===== src/rtl/bsg_axil_csr_responder.sv =====
// AXI4-Lite responder that terminates AW/W/B/AR/R in a bank of read/write CSRs.
// Optional: define BSG_AXIL_CSR_PROT_CHECK_EN to reject unprivileged (awprot[0]=0) writes.
module bsg_axil_csr_responder
  #(parameter int addr_width_p = 32
    , parameter int data_width_p = 32
    , parameter int num_regs_p   = 4
    , parameter int base_addr_p  = 0)
   (input  logic                               clk_i
    , input  logic                             reset_i
    , input  logic [addr_width_p-1:0]          awaddr_i
    , input  logic [2:0]                       awprot_i
    , input  logic                             awvalid_i
    , output logic                             awready_o
    , input  logic [data_width_p-1:0]          wdata_i
    , input  logic [data_width_p/8-1:0]        wstrb_i
    , input  logic                             wvalid_i
    , output logic                             wready_o
    , output logic [1:0]                       bresp_o
    , output logic                             bvalid_o
    , input  logic                             bready_i
    , input  logic [addr_width_p-1:0]          araddr_i
    , input  logic [2:0]                       arprot_i
    , input  logic                             arvalid_i
    , output logic                             arready_o
    , output logic [data_width_p-1:0]          rdata_o
    , output logic [1:0]                       rresp_o
    , output logic                             rvalid_o
    , input  logic                             rready_i
    , output logic [num_regs_p*data_width_p-1:0] csr_o
    , output logic [num_regs_p-1:0]            csr_w_v_o
    );

    localparam int strb_w_lp   = data_width_p / 8;
    localparam int lg_bytes_lp = $clog2(strb_w_lp);
    localparam int idx_w_lp    = (num_regs_p > 1) ? $clog2(num_regs_p) : 1;
    localparam logic [addr_width_p-1:0] base_lp = addr_width_p'(base_addr_p);

    function automatic logic addr_ok(input logic [addr_width_p-1:0] a);
        logic [addr_width_p-1:0] off_idx;
        off_idx = (a - base_lp) >> lg_bytes_lp;
        return (a >= base_lp) && (off_idx < addr_width_p'(num_regs_p));
    endfunction

    function automatic logic [idx_w_lp-1:0] addr_idx(input logic [addr_width_p-1:0] a);
        logic [addr_width_p-1:0] off_idx;
        off_idx = (a - base_lp) >> lg_bytes_lp;
        return off_idx[idx_w_lp-1:0];
    endfunction

    logic [num_regs_p-1:0][data_width_p-1:0] csr_r;
    logic                      aw_v, w_v, b_v, r_v;
    logic [addr_width_p-1:0]   awaddr_r;
    logic [2:0]                awprot_r;
    logic [data_width_p-1:0]   wdata_r;
    logic [strb_w_lp-1:0]      wstrb_r;
    logic [1:0]                bresp_r, rresp_r;
    logic [data_width_p-1:0]   rdata_r;
    logic [num_regs_p-1:0]     csr_w_v_r;

    logic aw_hs, w_hs, ar_hs, r_hs, b_hs, commit, wr_addr_ok, wr_ok;
    logic [idx_w_lp-1:0] wr_idx;

    assign awready_o = ~aw_v & ~reset_i;
    assign wready_o  = ~w_v  & ~reset_i;
    assign arready_o = ~r_v  & ~reset_i;
    assign bvalid_o  = b_v   & ~reset_i;
    assign rvalid_o  = r_v   & ~reset_i;

    assign aw_hs = awvalid_i & awready_o;
    assign w_hs  = wvalid_i  & wready_o;
    assign ar_hs = arvalid_i & arready_o;
    assign r_hs  = rvalid_o  & rready_i;
    assign b_hs  = bvalid_o  & bready_i;

    // A pending B response stalls the next commit until it is being accepted.
    assign commit     = aw_v & w_v & (~b_v | bready_i);
    assign wr_addr_ok = addr_ok(awaddr_r);
    assign wr_idx     = addr_idx(awaddr_r);
`ifdef BSG_AXIL_CSR_PROT_CHECK_EN
    assign wr_ok = wr_addr_ok & awprot_r[0];
`else
    assign wr_ok = wr_addr_ok;
`endif

    logic unused_prot;
    assign unused_prot = &{1'b0, arprot_i, awprot_r};

    always_ff @(posedge clk_i) begin
        if (reset_i) begin
            csr_r     <= '0;
            aw_v      <= 1'b0;
            w_v       <= 1'b0;
            b_v       <= 1'b0;
            r_v       <= 1'b0;
            awaddr_r  <= '0;
            awprot_r  <= '0;
            wdata_r   <= '0;
            wstrb_r   <= '0;
            bresp_r   <= '0;
            rresp_r   <= '0;
            rdata_r   <= '0;
            csr_w_v_r <= '0;
        end else begin
            if (aw_hs) begin
                awaddr_r <= awaddr_i;
                awprot_r <= awprot_i;
                aw_v     <= 1'b1;
            end else if (commit) begin
                aw_v <= 1'b0;
            end

            if (w_hs) begin
                wdata_r <= wdata_i;
                wstrb_r <= wstrb_i;
                w_v     <= 1'b1;
            end else if (commit) begin
                w_v <= 1'b0;
            end

            if (commit) begin
                b_v     <= 1'b1;
                bresp_r <= wr_ok ? 2'b00 : 2'b10;
                if (wr_ok) begin
                    for (int k = 0; k < strb_w_lp; k++)
                        if (wstrb_r[k])
                            csr_r[wr_idx][k*8 +: 8] <= wdata_r[k*8 +: 8];
                end
            end else if (b_hs) begin
                b_v <= 1'b0;
            end

            for (int i = 0; i < num_regs_p; i++)
                csr_w_v_r[i] <= commit & wr_ok & (wr_idx == idx_w_lp'(i));

            // Reads sample the pre-edge CSR value, so a same-edge commit is not visible.
            if (ar_hs) begin
                r_v     <= 1'b1;
                rresp_r <= addr_ok(araddr_i) ? 2'b00 : 2'b10;
                rdata_r <= addr_ok(araddr_i) ? csr_r[addr_idx(araddr_i)] : '0;
            end else if (r_hs) begin
                r_v <= 1'b0;
            end
        end
    end

    assign csr_o     = csr_r;
    assign csr_w_v_o = csr_w_v_r;
    assign bresp_o   = bresp_r;
    assign rresp_o   = rresp_r;
    assign rdata_o   = rdata_r;

endmodule


===== config.mk =====
export PLATFORM = asap7
export DESIGN_NAME = bsg_axil_csr_responder
export DESIGN_NICKNAME = d
export VERILOG_FILES = /design/src/rtl/bsg_axil_csr_responder.sv
export SDC_FILE = /design/constraint.sdc
export NUM_CORES = 1
export LEC_CHECK = 0
export BUFFER_PORTS_ARGS = -buffer_cell BUFx2_ASAP7_75t_R
export CAP_MARGIN = 10
export CELL_PAD_IN_SITES_DETAIL_PLACEMENT = 0
export CELL_PAD_IN_SITES_GLOBAL_PLACEMENT = 1
export CORE_ASPECT_RATIO = 0.75
export CORE_MARGIN = 1
export CORE_UTILIZATION = 43
export CORNER = BC
export DETAILED_ROUTE_END_ITERATION = 10
export PLACE_DENSITY_LB_ADDON = 0.1
export SLEW_MARGIN = 30
export SYNTH_ARGS = -nofsm -noshare
export SYNTH_HDL_FRONTEND = slang
export SYNTH_SLANG_ARGS = --single-unit
export TNS_END_PERCENT = 5

===== constraint.sdc =====
# times in ps, capacitances in fF
create_clock -name clk_i -period 280 [get_ports clk_i]
set_input_delay 14 -clock clk_i [delete_from_list [all_inputs] [get_ports clk_i]]
set_output_delay 14 -clock clk_i [all_outputs]
set_load 0.5 [all_outputs]

==> impl_metrics.yaml, run 1 <==
status:
  status: "completed"
setup_path:
  r2r_setup_slack_ps: 36
  crit_type: "flip-flop to flip-flop"
  r2r-start: "awaddr_r[5]"
  critPathLaunch: "awaddr_r[5]"
  cp-start-kind: "flip-flop"
  critPathMaxFanout: 56
  cp-endpoint: "csr_o[19]"
  r2r-end: "csr_o[19]"
  cp-end-kind: "flip-flop"
  reg2reg_depth: 6
  cp.required_ps: 338
  arrival_ps: 301
clock_tree:
  clock_latency_ps: 65
  clock_sinks: 236
  root_buffer: "BUFx8"
  cts_tree: "built"
  clkTransAtPathRegs_ps: 17
  cts.path.max_buffers: 3
  cts_inserted_buffers: 14
  h-tree-depth: 1
yosys:
  syn-cell-area_um2: 166
  synthTopCellsByArea: "DFFHQNx1, AOI211x1, OA21x2"
  yosys.area_share.simple_pct: 14.4
  syn_inst: 1281
  synth.distinct_cells: 25
  synth_compound_area_share_pct: 32.4
  ys_ff_latch: 236
  synth_top_area_share_pct: 41.4
  synth_comb_area_leader: "compound AO/OA/AOI/OAI gates"
  synth-xor-area-share_pct: 0
  yosys_warnings: 1
  synthAdderAreaFrac_pct: 0
  synth-seq-area-share_pct: 41.4
  postSynthAreaPerCell_um2: 0.130
  synth_area_leader_cell: "DFFHQNx1"
route:
  dr_wl_m4_um: 389
  first_pass_iters: 4
  dr.first_iter.drc_count: 253
  wl_per_cell_um: 2.33
  drcViolationCount: 0
  drt-m2-wl_mm: 1.82
  ant_nets: 0
  wirelength_mm: 4.42
  drt-vias-per-instance: 7.18
  wl_m3_mm: 2.01
  via_count: 13590
sta:
  fmax_mhz: 4100
  tightestPinTransition_ps: 258
  hold_violations: 0
  min_period_over_period_pct: 87.0
  finClkSkew_ps: 7.21
  finalCriticalPeriod_ps: 244
  setup_viol_count_final: 0
  slew_headroom_pct: 19.3
  report.final.slew_viol_count: 0
  finalSetupTns_ps: 0
  rsz0062_at_grt: "false"
layout:
  final_common_cell: "BUFx2"
  n_antenna_cell: 0
  fin_area_um2: 210
  final-instance-count-excl-fill: 1894
  nets: 1877
  fin_util_pct: 55.5
  final_cell_mix: "BUFx2, INVx1, DFFHQNx1, OA21x2, OA211x2"
  syn2layout_area_growth_pct: 26.6
  drive_gt1_share_pct: 49.7
global_routing:
  grt_max_degree: 82
  grt_pass1_vias: 12592
  use_m2_pct: 26.4
  grt_pass1_wl_mm: 6.63
  gr-total-overflow: 0
  gr-usage-all-layers_pct: 11.0
  use_m3_pct: 21.3
  busiest_layer: "M2"
  grt_util_m4_pct: 3.01
die:
  ios: 286
  die_area_um2: 470
  core_area_um2: 379
  dieHeight_um: 19.0
  die_x_um: 24.7
  start_util_pct: 43.9
  num_rows: 62
power_and_ir_drop:
  powerDensity_nw_per_um2: 13200
  vdd_drop_max_v: 0.00596
  total_power_w: 0.00277
  p_leak_nw: 132
placement:
  hpwlAfterDp_mm: 2.97
  placed_area_um2: 184
  io_buffer_count: 273
  globalplace.congestion: 0.548
  placedCellCount: 1597
job:
  cap_violations: 0
worst_hold_path:
  hp-class: "input pin to flip-flop"
[sequential cells by signal, indices dropped and copies added (netlist names)]
signal,cells
wdata_r,32
rresp_o,1
wstrb_r,4
csr_o,128
csr_w_v_o,4
rdata_o,32
w_v,1
r_v,1
b_v,1
aw_v,1
awaddr_r,30
bresp_o,1
[stage by stage]
step | hold slack (ps) | setup WS [ps]
floorplan | 17.6 | 76.1
global placement | 29.6 | 50.8
detailed placement | 29.6 | 50.6
CTS | 0.0316 | 50.9
global route | 0.702 | 38.0
finish | 3.64 | 36.3
[area by class of cell]
class	count	area, um2
clock buffers	20	5.42
well taps	124	3.62
tie cells	2	0.0875
multi-input cells	689	77.9
clock inverters	2	0.437
flip-flops and latches	236	68.8
fillers	2105	168
repair buffers	577	43.4
inverters	244	10.7
[power breakdown]
group          internal, W  switching (W)
sequential         0.00132      0.0000600
combinational     0.000200       0.000177
clock             0.000550       0.000463
[worst max-delay path, cell delays in order, from the launching register on]
cell	delay [ps]
DFFHQNx1	41
AND4x1	29
NAND2x1	8
OR4x2	37
BUFx6f	22
OR4x1	38
OA211x2	26
[synth_stat cells]
master / n
INVx1: 244
DFFHQNx1: 236
OA21x2: 134
OA211x2: 99
AOI211x1: 97
BUFx2: 90
NAND2x1: 70
OR3x1: 41
OR4x1: 41
AND2x2: 38
OAI21x1: 36
NOR2x1: 35
OAI22x1: 32
AO21x1: 31
AND4x1: 22
BUFx3: 16
AND4x2: 4
BUFx6f: 4
AND3x1: 3
OR5x1: 3
BUFx12f: 1
NAND3x1: 1
NOR2x2: 1
OR2x2: 1
TIELOx1: 1
[timing repair]
item | 4_1_cts | 5_1_grt
gates resized for setup | 0 | 0
hold buffers | 267 | 7
setup buffers | 0 | 0
endpoints found under the hold margin | 71 | 7
[routing by layer]
layer  share of wire (%)  up-vias
M7                     0        -
M6                     0        0
M5                   4.5        0
M4                   8.8      198
M3                    45      793
M2                    41     7299
M1                     -     5300
[kinds of logic after synthesis]
group | count (synthesis)
compound gates | 429
buf+inv | 355
flops | 236
other cells | 1
simple gates | 260
[worst min-delay path by stage]
stage / start / endpoint / slack [ps] / cells past startpoint
5_1_grt: wdata_i[28] / wdata_r[28] / 0.7 / 5
6_report: wdata_i[28] / wdata_r[28] / 4 / 5
2_1_floorplan: awaddr_i[10] / awaddr_r[10] / 18 / 1
3_5_place_dp: awaddr_i[4] / awaddr_r[4] / 30 / 2
4_1_cts: wdata_i[2] / wdata_r[2] / 0.03 / 5
3_3_place_gp: awaddr_i[4] / awaddr_r[4] / 30 / 2
Power figures use the tool's default switching activity.
==> run 2: changes to the inputs <==
- CORE_ASPECT_RATIO: 0.75 -> 1.75
==> impl_metrics.yaml, run 2 (synthesis gave the netlist of run 1 again) <==
clock_tree:
  clkTransAtPathRegs_ps: 19
  clock_latency_ps: 63
  clock_sinks: 236
  cts_inserted_buffers: 13
  root_buffer: "BUFx8"
  cts_tree: "built"
  h-tree-depth: 1
  cts.path.max_buffers: 3
  cts.repair.resized: 0
sta:
  report.final.slew_viol_count: 0
  tightestPinTransition_ps: 248
  fmax_mhz: 3910
  finClkSkew_ps: 6.63
  min_period_over_period_pct: 91.3
  slew_headroom_pct: 22.5
  finalSetupTns_ps: 0
  rsz0062_at_grt: "false"
  setup_viol_count_final: 0
  hold_violations: 0
  finalCriticalPeriod_ps: 256
route:
  first_pass_iters: 4
  drt-vias-per-instance: 6.70
  wl_m3_mm: 2.14
  wl_per_cell_um: 2.20
  drt-m2-wl_mm: 1.63
  wirelength_mm: 4.28
  via_count: 13018
  drcViolationCount: 0
  dr_wl_m4_um: 393
  ant_nets: 0
  dr.first_iter.drc_count: 314
die:
  core_area_um2: 384
  die_x_um: 16.9
  ios: 286
  dieHeight_um: 28
  start_util_pct: 43.3
  die_area_um2: 472
  num_rows: 96
power_and_ir_drop:
  p_clk_share_pct: 34.4
  vdd_drop_max_v: 0.00502
  p_comb_share_pct: 13.9
  seqPwrFrac_pct: 51.7
  powerDensity_nw_per_um2: 12700
  p_leak_nw: 130
  netSwitchingPower_w: 0.000686
  power.internal_w: 0.00197
  switching_share_pct: 25.8
  total_power_w: 0.00266
placement:
  hpwlAfterDp_mm: 2.99
  io_buffer_count: 273
  globalplace.congestion: 0.552
setup_path:
  cp-start-kind: "flip-flop"
  critPathBufInv: 2
  cp-end-kind: "flip-flop"
  worstSetupPathDepth: 7
  critPathMaxStageDelay_ps: 45
  cp.required_ps: 325
  cp_slowest_cell: "OR4x2"
  cp-endpoint: "csr_o[53]"
  reg2reg_depth: 7
  cp_top_family: "simple AND/OR/NAND/NOR gates"
  cp_cell_sequence: "AND4x1 -> NAND2x1 -> OR4x2 -> BUFx6f -> BUFx3 -> OA21x2 -> AOI211x1"
  crit_type: "flip-flop to flip-flop"
  r2r_setup_slack_ps: 24
  r2r-start: "awaddr_r[5]"
  r2r-end: "csr_o[53]"
  critPathMaxFanout: 44
  critPathLaunch: "awaddr_r[5]"
  arrival_ps: 301
layout:
  largest_register_ff_count: 128
  nets: 1859
  drive_gt1_share_pct: 49.2
  syn2layout_area_growth_pct: 26.4
  n_antenna_cell: 0
  final_cell_mix: "BUFx2, INVx1, DFFHQNx1, OA21x2, OA211x2"
  final_common_cell: "BUFx2"
status:
  status: "completed"
job:
  cap_violations: 0
global_routing:
  gr-usage-all-layers_pct: 10.7
  grt_max_degree: 72
  grt_pass1_vias: 12413
  gr-total-overflow: 0
  grt_pass1_wl_mm: 6.56
worst_hold_path:
  hp-class: "input pin to flip-flop"
[run 2: cell count changes in the layout (fill, tap and decap cells not counted), sizes merged]
| cell | delta |
|---|---|
| CKINVDC | -1 |
| INV | +1 |
| BUF | -18 |
[run 2: tightest hold or removal path, stage by stage]
cell and delay [ps]:
BUFx2 10, BUFx2 13, BUFx2 13, OA21x2 15, BUFx2 12
[run 2: power groups by stage]
| stage | clock [W] | sequential (W) | combinational, W |
|---|---|---|---|
| final | 0.000914 | 0.00137 | 0.000370 |
| after global routing | 0.000954 | 0.00138 | 0.000388 |
| after CTS | 0.000921 | 0.00138 | 0.000368 |
| after detailed placement | 0 | 0.00142 | 0.000276 |
| after global placement | 0 | 0.00142 | 0.000275 |
| after floorplan | 0 | 0.00140 | 0.000229 |
[run 2: area by class of cell]
type	instances	area, um2
multi-input combinational	689	77.9
tie	2	0.0875
fill	2097	174
timing repair buffer	560	42.0
clock buffer	19	4.67
inverter	244	10.7
sequential	236	68.8
tap	192	5.60
clock inverter	2	0.175
[run 2: what timing repair did]
action / 4_1_cts / 5_1_grt
setup buffers: 0 / 0
hold endpoints to repair: 71 / 2
hold buffers: 257 / 2
[run 2: per-stage QoR]
step	area, um2	utilization, %	cells	setup slack (ps)	hold WS, ps
after detailed placement	186	48.6	1664	42.5	29.5
final	210	54.7	1944	24.4	0.615
after global routing	210	54.7	1944	21.8	0.189
after global placement	186	48.6	1664	44.1	29.4
after CTS	210	54.7	1942	31.5	0.138
after floorplan	166	-	1282	76.1	17.6
[run 2: layer usage]
| metal | vias up | part of all wire, % | track usage (%) |
|---|---|---|---|
| M1 | 5264 | - | - |
| M2 | 7036 | 38 | 23.6 |
| M3 | 597 | 50 | 22.7 |
| M4 | 121 | 9.2 | 3.43 |
| M5 | 0 | 2.8 | 2.15 |
| M6 | 0 | 0 | 0 |
| M7 | - | 0 | 0 |
[run 2: how the worst min path moves through the flow]
| stage | start | to | slack, ps | depth (start not counted) |
|---|---|---|---|---|
| 2_1_floorplan | awaddr_i[10] | awaddr_r[10] | 18 | 1 |
| 3_3_place_gp | awaddr_i[22] | awaddr_r[22] | 29 | 2 |
| 3_5_place_dp | awaddr_i[30] | awaddr_r[30] | 30 | 2 |
| 4_1_cts | wdata_i[0] | wdata_r[0] | 0.1 | 5 |
| 5_1_grt | wdata_i[6] | wdata_r[6] | 0.2 | 5 |
| 6_report | wdata_i[14] | wdata_r[14] | 0.6 | 5 |
==> run 3: changes to the inputs <==
- CORE_UTILIZATION: 43 -> 47
- clock period: 280 -> 313 ps (I/O delays scaled with it)
==> impl_metrics.yaml, run 3 (synthesis gave the netlist of run 1 again) <==
status:
  status: "completed"
die:
  num_rows: 91
  die_x_um: 16.2
  die_area_um2: 436
  start_util_pct: 47.8
  ios: 286
  core_area_um2: 348
  dieHeight_um: 26.9
power_and_ir_drop:
  total_power_w: 0.00235
  seqPwrFrac_pct: 52.2
  netSwitchingPower_w: 0.000608
  vdd_drop_max_v: 0.00461
  powerDensity_nw_per_um2: 11300
  power.internal_w: 0.00175
  switching_share_pct: 25.8
  p_clk_share_pct: 34.0
  p_comb_share_pct: 13.8
  p_leak_nw: 128
setup_path:
  critPathMaxFanout: 19
  r2r-start: "awaddr_r[16]"
  cp-end-kind: "flip-flop"
  cp-start-kind: "flip-flop"
  critPathLaunch: "awaddr_r[16]"
  crit_type: "flip-flop to flip-flop"
  arrival_ps: 308
  cp.required_ps: 367
layout:
  final_common_cell: "BUFx2"
  nets: 1834
  syn2layout_area_growth_pct: 24.9
  seq_area_um2: 68.8
  drive_gt1_share_pct: 48.5
  largest_register_ff_count: 128
  final-instance-count-excl-fill: 1909
  final_cell_mix: "BUFx2, INVx1, DFFHQNx1, OA21x2, OA211x2"
  n_antenna_cell: 0
  multi_input_area_um2: 77.9
  fillerInstances: 1910
sta:
  rsz0062_at_grt: "false"
  min_period_over_period_pct: 81.2
  setup_viol_count_final: 0
  finClkSkew_ps: 7.12
  report.final.slew_viol_count: 0
  finalSetupTns_ps: 0
  hold_ws_ps: 2.71
  fmax_mhz: 3930
  slew_headroom_pct: 39.3
  finalCriticalPeriod_ps: 254
  layout_setup_ws_ps: 58.7
  hold_violations: 0
  tightestPinTransition_ps: 194
job:
  cap_violations: 0
clock_tree:
  clkTransAtPathRegs_ps: 19
  cts_inserted_buffers: 13
  cts.path.max_buffers: 3
  clock_sinks: 236
  cts_tree: "built"
  root_buffer: "BUFx8"
  cts_setup_buffers: 0
  clock_latency_ps: 63
  h-tree-depth: 1
global_routing:
  grt_pass1_wl_mm: 6.43
  grt_max_degree: 98
  grt_pass1_vias: 12272
  gr-usage-all-layers_pct: 11.4
  gr-total-overflow: 0
placement:
  hpwlAfterDp_mm: 2.85
  placedCellCount: 1647
  io_buffer_count: 273
  pre_cts_slack_ps: 60.0
  globalplace.congestion: 0.550
route:
  wirelength_mm: 4.21
  ant_nets: 0
  drcViolationCount: 0
  drt-vias-per-instance: 6.85
  wl_per_cell_um: 2.20
  dr.first_iter.drc_count: 271
  via_count: 13076
  first_pass_iters: 4
worst_hold_path:
  hp-class: "input pin to flip-flop"
  worstHoldStart: "awaddr_i[13]"
[run 3: cell count changes in the layout (fill, tap and decap cells not counted), sizes merged]
cell	previous run	this run
BUF	579	553
INV	246	247
[run 3: timing repair]
action                                 in CTS  in global routing
endpoints found under the hold margin      87                  7
resized for setup                           0                  0
hold buffers                              233                  7
[run 3: power by group through the flow]
| stage | Sequential (W) | Clock (W) | Combinational [W] |
|---|---|---|---|
| 2_1_floorplan | 0.00125 | 0 | 0.000204 |
| 3_3_place_gp | 0.00127 | 0 | 0.000242 |
| 3_5_place_dp | 0.00127 | 0 | 0.000243 |
| 4_1_cts | 0.00123 | 0.000806 | 0.000319 |
| 5_1_grt | 0.00123 | 0.000835 | 0.000339 |
| 6_report | 0.00123 | 0.000801 | 0.000324 |
[run 3: cell type report]
class / instances / area share, %
multi-input cells: 689 / 37.5
inverters: 244 / 5.15
flip-flops and latches: 236 / 33.2
tie cells: 2 / 0.0422
repair buffers: 535 / 19.3
clock inverters: 3 / 0.119
well taps: 182 / 2.56
clock buffers: 18 / 2.15
[run 3: path summary, 6_finish.rpt]
kind / to / slack [ps] / cells after the start
worst min-delay path: awaddr_r[13] / 3 / 5
worst min register to register: bresp_o[1] / 43 / 1
worst max-delay path: csr_o[99] / 59 / 5
worst max register to register: csr_o[99] / 59 / 5
[run 3: layer usage]
| metal | part of all wire, % | wire length (um) | GRT usage (%) |
|---|---|---|---|
| M2 | 37 | 1560 | 24.5 |
| M3 | 51 | 2140 | 24.6 |
| M4 | 9.0 | 379 | 3.24 |
| M5 | 3.0 | 128 | 2.62 |
| M6 | 0 | 0 | 0 |
| M7 | 0 | 0 | 0 |
[run 3: critical path: stages (launching register included)]
cell      delay [ps]
DFFHQNx1          41
AND4x1            30
AND2x2            18
AND4x1            62
AND4x1            60
AOI211x1          26
[run 3: through the flow]
| stage | cell area, um2 | utilization [%] |
|---|---|---|
| after floorplan | 166 | - |
| after global placement | 185 | 53.2 |
| after detailed placement | 185 | 53.2 |
| after CTS | 207 | 59.4 |
| after global routing | 207 | 59.7 |
| final | 207 | 59.7 |
